[src/rtl/decod_regfile_alu.sv]
// Operand-issue stage in front of the ALU: decodes RV32I R/I-type ALU ops,
// reads the register file with write-back bypass, tracks in-flight
// destinations in a busy scoreboard and presents operands from a registered
// valid/ready output stage.
module decod_regfile_alu #(
    parameter int unsigned XLEN = 32,
    parameter int unsigned NREG = 32
) (
    input  logic            clk,
    input  logic            rst_n,
    input  logic            inst_valid,
    input  logic [31:0]     inst,
    output logic            inst_ready,
    output logic [XLEN-1:0] rs1,
    output logic [XLEN-1:0] rs2,
    output logic [2:0]      sel,
    output logic [4:0]      rd_out,
    output logic            op_valid,
    input  logic            op_ready,
    input  logic            wb_en,
    input  logic [4:0]      wb_rd,
    input  logic [XLEN-1:0] wb_data,
    output logic            illegal
);

    typedef enum logic [2:0] {
        SEL_ADD = 3'd0,
        SEL_SUB = 3'd1,
        SEL_AND = 3'd2,
        SEL_OR  = 3'd3,
        SEL_XOR = 3'd4,
        SEL_SLL = 3'd5,
        SEL_SRL = 3'd6,
        SEL_SLT = 3'd7
    } alu_sel_e;

    typedef enum logic [6:0] {
        OPC_OP     = 7'b0110011,
        OPC_OP_IMM = 7'b0010011
    } opcode_e;

    // Instruction fields
    logic [6:0] opcode;
    logic [2:0] funct3;
    logic [6:0] funct7;
    logic [4:0] rs1_idx;
    logic [4:0] rs2_idx;
    logic [4:0] rd_idx;

    assign opcode  = inst[6:0];
    assign rd_idx  = inst[11:7];
    assign funct3  = inst[14:12];
    assign rs1_idx = inst[19:15];
    assign rs2_idx = inst[24:20];
    assign funct7  = inst[31:25];

    // Architectural state
    logic [XLEN-1:0] regs_q [NREG];
    logic [NREG-1:0] busy_q;
    logic [NREG-1:0] busy_d;

    // Output stage
    logic            op_valid_q, op_valid_d;
    logic [XLEN-1:0] rs1_q, rs1_d;
    logic [XLEN-1:0] rs2_q, rs2_d;
    alu_sel_e        sel_q, sel_d;
    logic [4:0]      rd_q, rd_d;
    logic            illegal_q, illegal_d;

    // Decode results
    logic     dec_legal;
    logic     dec_is_r;
    logic     dec_shift;
    alu_sel_e dec_sel;

    // Operand path
    logic [XLEN-1:0] src1_val;
    logic [XLEN-1:0] src2_val;
    logic [XLEN-1:0] imm_sext;
    logic [XLEN-1:0] imm_shamt;
    logic [XLEN-1:0] opb_val;

    // Handshake / hazard
    logic [NREG-1:0] wb_clr;
    logic [NREG-1:0] busy_set;
    logic [NREG-1:0] busy_eff;
    logic            hazard;
    logic            stage_free;
    logic            accept;
    logic            issue;
    logic            drop;

    // Decode opcode/funct3/funct7 into ALU select and legality
    always_comb begin
        dec_legal = 1'b0;
        dec_is_r  = 1'b0;
        dec_shift = 1'b0;
        dec_sel   = SEL_ADD;
        if (opcode == OPC_OP) begin
            dec_is_r = 1'b1;
            case (funct3)
                3'b000: begin
                    dec_legal = (funct7 == 7'h00) || (funct7 == 7'h20);
                    dec_sel   = funct7[5] ? SEL_SUB : SEL_ADD;
                end
                3'b111: begin dec_legal = (funct7 == 7'h00); dec_sel = SEL_AND; end
                3'b110: begin dec_legal = (funct7 == 7'h00); dec_sel = SEL_OR;  end
                3'b100: begin dec_legal = (funct7 == 7'h00); dec_sel = SEL_XOR; end
                3'b001: begin dec_legal = (funct7 == 7'h00); dec_sel = SEL_SLL; end
                3'b101: begin dec_legal = (funct7 == 7'h00); dec_sel = SEL_SRL; end
                3'b010: begin dec_legal = (funct7 == 7'h00); dec_sel = SEL_SLT; end
                default: dec_legal = 1'b0;
            endcase
        end else if (opcode == OPC_OP_IMM) begin
            case (funct3)
                3'b000: begin dec_legal = 1'b1; dec_sel = SEL_ADD; end
                3'b111: begin dec_legal = 1'b1; dec_sel = SEL_AND; end
                3'b110: begin dec_legal = 1'b1; dec_sel = SEL_OR;  end
                3'b100: begin dec_legal = 1'b1; dec_sel = SEL_XOR; end
                3'b010: begin dec_legal = 1'b1; dec_sel = SEL_SLT; end
                3'b001: begin
                    dec_legal = (funct7 == 7'h00);
                    dec_sel   = SEL_SLL;
                    dec_shift = 1'b1;
                end
                3'b101: begin
                    // funct7 0x20 here is SRAI, which this stage does not support
                    dec_legal = (funct7 == 7'h00);
                    dec_sel   = SEL_SRL;
                    dec_shift = 1'b1;
                end
                default: dec_legal = 1'b0;
            endcase
        end
    end

    // Source reads: x0 is zero, a same-cycle write-back bypasses the array
    always_comb begin
        if (rs1_idx == 5'd0) begin
            src1_val = '0;
        end else if (wb_en && (wb_rd == rs1_idx)) begin
            src1_val = wb_data;
        end else begin
            src1_val = regs_q[rs1_idx];
        end
        if (rs2_idx == 5'd0) begin
            src2_val = '0;
        end else if (wb_en && (wb_rd == rs2_idx)) begin
            src2_val = wb_data;
        end else begin
            src2_val = regs_q[rs2_idx];
        end
    end

    assign imm_sext  = {{(XLEN-12){inst[31]}}, inst[31:20]};
    assign imm_shamt = {{(XLEN-5){1'b0}}, rs2_idx};

    // Operand B: register for R-type, shift amount or sign-extended immediate otherwise
    always_comb begin
        if (dec_is_r) begin
            opb_val = src2_val;
        end else if (dec_shift) begin
            opb_val = imm_shamt;
        end else begin
            opb_val = imm_sext;
        end
    end

    // Scoreboard view: busy bits cleared by this cycle's write-back do not stall
    always_comb begin
        wb_clr   = '0;
        busy_set = '0;
        if (wb_en && (wb_rd != 5'd0)) begin
            wb_clr[wb_rd] = 1'b1;
        end
        if (issue && (rd_idx != 5'd0)) begin
            busy_set[rd_idx] = 1'b1;
        end
        busy_eff = busy_q & ~wb_clr;
        // set after clear so an issue to the register being written back stays busy
        busy_d   = busy_eff | busy_set;
    end

    // Only operands the instruction actually uses can raise a hazard
    assign hazard     = dec_legal &&
                        (busy_eff[rs1_idx] ||
                         (dec_is_r && busy_eff[rs2_idx]) ||
                         busy_eff[rd_idx]);
    assign stage_free = !op_valid_q || op_ready;
    assign inst_ready = stage_free && !hazard;
    assign accept     = inst_valid && inst_ready;
    assign issue      = accept && dec_legal;
    assign drop       = accept && !dec_legal;

    // Output stage next state: load on issue, empty on consume, otherwise hold
    always_comb begin
        op_valid_d = op_valid_q;
        rs1_d      = rs1_q;
        rs2_d      = rs2_q;
        sel_d      = sel_q;
        rd_d       = rd_q;
        illegal_d  = drop;
        if (issue) begin
            op_valid_d = 1'b1;
            rs1_d      = src1_val;
            rs2_d      = opb_val;
            sel_d      = dec_sel;
            rd_d       = rd_idx;
        end else if (op_ready) begin
            op_valid_d = 1'b0;
        end
    end

    // Output stage and illegal pulse registers
    always_ff @(posedge clk or negedge rst_n) begin
        if (!rst_n) begin
            op_valid_q <= 1'b0;
            rs1_q      <= '0;
            rs2_q      <= '0;
            sel_q      <= SEL_ADD;
            rd_q       <= '0;
            illegal_q  <= 1'b0;
        end else begin
            op_valid_q <= op_valid_d;
            rs1_q      <= rs1_d;
            rs2_q      <= rs2_d;
            sel_q      <= sel_d;
            rd_q       <= rd_d;
            illegal_q  <= illegal_d;
        end
    end

    // Busy scoreboard register
    always_ff @(posedge clk or negedge rst_n) begin
        if (!rst_n) begin
            busy_q <= '0;
        end else begin
            busy_q <= busy_d;
        end
    end

    // Register file write port; x0 is never written
    always_ff @(posedge clk or negedge rst_n) begin
        if (!rst_n) begin
            for (int unsigned i = 0; i < NREG; i++) begin
                regs_q[i] <= '0;
            end
        end else if (wb_en && (wb_rd != 5'd0)) begin
            regs_q[wb_rd] <= wb_data;
        end
    end

    assign op_valid = op_valid_q;
    assign rs1      = rs1_q;
    assign rs2      = rs2_q;
    assign sel      = sel_q;
    assign rd_out   = rd_q;
    assign illegal  = illegal_q;

endmodule

[config.mk]
export PLATFORM = ihp-sg13g2
export DESIGN_NAME = decod_regfile_alu
export DESIGN_NICKNAME = d
export VERILOG_FILES = /design/src/rtl/decod_regfile_alu.sv
export SDC_FILE = /design/constraint.sdc
export NUM_CORES = 2
export LEC_CHECK = 0
export ABC_AREA = 1
export BUFFER_PORTS_ARGS = -buffer_cell sg13g2_buf_2
export CAP_MARGIN = 20
export CORE_UTILIZATION = 45
export DETAILED_ROUTE_END_ITERATION = 7
export GPL_TIMING_DRIVEN = 1
export PLACE_DENSITY_LB_ADDON = 0.1
export SYNTH_ARGS = -nofsm -noshare
export SYNTH_HDL_FRONTEND = slang
export SYNTH_SLANG_ARGS = --single-unit
[constraint.sdc]
create_clock -name clk -period 2.3 [get_ports clk]
set_clock_uncertainty 0.15 [all_clocks]
set_input_delay 0.46 -clock clk [delete_from_list [all_inputs] [get_ports clk]]
set_output_delay 0.46 -clock clk [all_outputs]
set_load 0.02 [all_outputs]
==> impl_results.md <==
* CTS tree: done
* Relative slew margins at between 70% and 80%
* CTS root buffer: buf_16
* Clk pwr share at roughly a third
* Tap Count at 0
* Final Power at 57.5 mW
* TNS Setup at -788 ps
* Largest net degree at the start of global routing at 17
* DR iter-0 viols at between 6k and 7k
* Total wire length at 374 mm
* Final core occ at between 50 and 60%
* CP Capture Type: register
* Reg power frac at between 50% and 60%
* Hold/Removal Path Class: in2reg
* Required @ worst endpoint at 2470 ps
* Ant diodes at 0
* Hold Startpoint: wb_data[3]
* # rows at around 130
* R2r endpoint: busy_q[5]
* Hold Violations, Final at 0
* Sequential share of the synthesized area at roughly 50%
* Drt pass-1 iters at 5
* Slowest CP cell: nand3_1
* Worst hold stages at 3
* Post-Syn Nets at about 7.5k
* Clock latency on the worst-skew pair at approximately 440 ps
* Routability congestion estimate at 0.561
* NetSw at around 12 mW
* Internal power at between 40 and 50 mW
* Layout cell share with drive strength beyond 1 at between 10% and 20%
* Metal2 wire length at approximately 170 mm
* Area of the core at 0.239 mm^2
* Seq cells post-synth at roughly 1.1k
* Maxcap violations at 0
* Initial antenna violation count at 2
* Die area at around 0.28 mm^2
* CTS sink count at around 1.1k
* CTS Buffer Depth at 4
* R2R Setup Slk at -20 ps
* Die extent in x at around 530 um
* Slew Viols, Final at 0
* RR Startpoint: busy_q[5]
* Avg Vias per Cell at around 7.2
* WP data arrival at 2740 ps
* PnR worst setup slack at -266 ps
* Starting density of the core at between 40% and 50%
* CTS Buf Count at between 150 and 200
* Count of cell types in the netlist at 36
* Layout area overhead at 21.4%
* Metal4 routed wirelength at around 35 mm
* First-pass GRT wire length at 519 mm
* Detail Placement HPWL at 294 mm
* FMAX at 390 MHz
* YS warnings at 1
* Clock slew at reported path FFs at 20 ps
* Final setup violating endpoints at 30
* Die height at 526 um
* Routed WL per cell at 42.2 um
* Startpoint types: input port
* Final period util at 112%
* Worst-margin pin slew at ~550 ps
* Worst path most repeated cell: buf_1
* Hold path endpoint: regs_q[963]
* Vias in the first global route at between 60k and 70k
* R2r worst-path depth at 27
* Hold WS at 113 ps
* Synth Flop Type: dfrbpq_1
* All-Layer GR Usage at around 17%
* Remaining DRCs at 0
* Synth Cell Area at 0.108 mm^2
* Antenna-violating nets left at 0
* Via count at 64.1k
* Port Buffers at 148
* Max stage delay on crit path at about 140 ps
* IO Pins at between 100 and 150
* Crit path time final at ~2600 ps
* RSZ-0062 raised after global routing: yes
* Max-fanout violation count at 1
* Synthesized instance count at around 7.5k
* Avg Cell Area, Syn at around 15 um^2
* Failing checks: max-fanout violations, negative setup slack
* VDD IR-drop max at approximately 0.017 V
* Nets@finish at 8,927
* H-Tree Depth at 5
* Status: complete, but fails checks
* Sw Ratio at a little over a fifth
* Crit Path Max Fanout at 4
* Logic pwr share at a little under an eighth
* WL Metal3 at roughly 170 mm
* Kind of critical path: in2reg
* DP Worst Slack at -654 ps
* Pleak at 7570 nW
* Power per cell area at 436 mW/mm^2
* GRT Residual Overflow at 0
logic make-up after synthesis:
kind of cell,count (synthesis),share of synthesized area (%)
muxes,28,0.468
and+or+nand+nor,2615,19.3
buffers and inverters,1137,7.67
DFF,1097,49.5
AOI/OAI and AO/OA,2572,22.9
xor gates and xnor gates,6,0.0803
repair_timing:
action                     CTS  global route
resized for setup           41            49
pin swaps                   25            22
setup endpoints to repair    5           104
setup buffers               51            14
hold buffers                22             0
hold endpoints to repair    24             0
how the worst max path moves through the flow:
| stage | startpoint | end | slack, ps |
|---|---|---|---|
| global route | wb_rd[3] | inst_ready | -370 |
| floorplan | wb_rd[1] | inst_ready | 70 |
| finish | wb_en | busy_q[5] | -270 |
| CTS | wb_rd[2] | inst_ready | -180 |
| detailed placement | inst[15] | rs1[26] | -650 |
| global placement | inst[22] | rs2[16] | -370 |
critical path: cells and delay by family:
kind | cells | cell delay (ps)
buffers and inverters | 29 | 2000
and+or+nand+nor | 4 | 300
layout by cell type (no fill, tap or decap), types with 8 or more instances in the layout:
| cell type | count |
|---|---|
| a22oi_1 | 486 |
| nand3b_1 | 14 |
| nor2_2 | 20 |
| buf_1 | 1160 |
| nor3_1 | 55 |
| nand3_1 | 435 |
| a21oi_1 | 540 |
| buf_8 | 198 |
| dfrbpq_1 | 1097 |
| a21o_1 | 142 |
| and2_1 | 9 |
| nand2_1 | 1563 |
| o21ai_1 | 1370 |
| nand2b_1 | 113 |
| nand2_2 | 82 |
| nand4_1 | 54 |
| a221oi_1 | 33 |
| dlygate4sd3_1 | 22 |
| nor4_1 | 14 |
| inv_1 | 370 |
| nor2_1 | 190 |
| and3_1 | 10 |
| nor2b_2 | 8 |
| buf_16 | 222 |
| buf_4 | 127 |
| buf_2 | 432 |
| nor2b_1 | 35 |
| mux2_1 | 28 |
| inv_2 | 11 |
cell usage after synthesis (3+ instances only):
| master | instances | area, um^2 |
|---|---|---|
| and3_1 | 10 | 127 |
| nand2_2 | 66 | 719 |
| and4_1 | 3 | 43.5 |
| nand4_1 | 54 | 588 |
| or4_1 | 3 | 43.5 |
| and2_1 | 9 | 81.6 |
| nor2_2 | 9 | 98.0 |
| nand3_1 | 435 | 3950 |
| o21ai_1 | 1370 | 12400 |
| inv_2 | 11 | 79.8 |
| buf_1 | 590 | 4280 |
| nand2b_1 | 113 | 1030 |
| xor2_1 | 3 | 43.5 |
| nor3_1 | 56 | 508 |
| nor2_1 | 201 | 1460 |
| nor4_1 | 15 | 163 |
| inv_1 | 371 | 2020 |
| nor2b_1 | 39 | 354 |
| a21oi_1 | 541 | 4910 |
| buf_8 | 16 | 377 |
| nand3b_1 | 14 | 178 |
| buf_2 | 121 | 1100 |
| a21o_1 | 142 | 1800 |
| mux2_1 | 28 | 508 |
| dfrbpq_1 | 1097 | 53700 |
| buf_4 | 25 | 363 |
| a22oi_1 | 486 | 5270 |
| xnor2_1 | 3 | 43.5 |
| a221oi_1 | 33 | 479 |
| nor2b_2 | 4 | 50.8 |
| nand2_1 | 1579 | 11500 |
final cells by class:
class	instances	area (um^2)
Fill cell	13400	108000
Sequential cell	1097	53700
Multi-Input combinational cell	5221	46600
Timing Repair Buffer	1963	20300
Clock buffer	198	8980
Inverter	383	2120
Clock inverter	1	5.44
registers in the layout (all words and copies together) (netlist names):
| name | count |
|---|---|
| rd_out | 5 |
| op_valid | 1 |
| regs_q | 992 |
| rs1 | 32 |
| sel | 3 |
| rs2 | 32 |
| busy_q | 31 |
| illegal | 1 |
stage by stage:
step	cells	area, um^2
final	8863	132000
after global routing	8863	132000
after CTS	8861	131000
after detailed placement	8590	121000
after global placement	8583	121000
after floorplan	7455	108000
power groups by stage:
| stage | registers, mW | logic (mW) | clock network, mW |
|---|---|---|---|
| CTS | 31.8 | 6.59 | 18.8 |
| detailed placement | 31.9 | 6.51 | 0 |
| finish | 31.8 | 6.75 | 18.9 |
| global placement | 31.9 | 6.36 | 0 |
| global route | 32.0 | 7.37 | 19.5 |
| floorplan | 31.4 | 3.76 | 0 |
per-layer routing:
| layer | global-route usage, % | share of wire [%] |
|---|---|---|
| Metal2 | 38.3 | 44 |
| Metal3 | 28.0 | 46 |
| Metal4 | 1.69 | 9.4 |
| Metal5 | 0.0643 | 0.33 |
(Power assumes the default switching activity.)
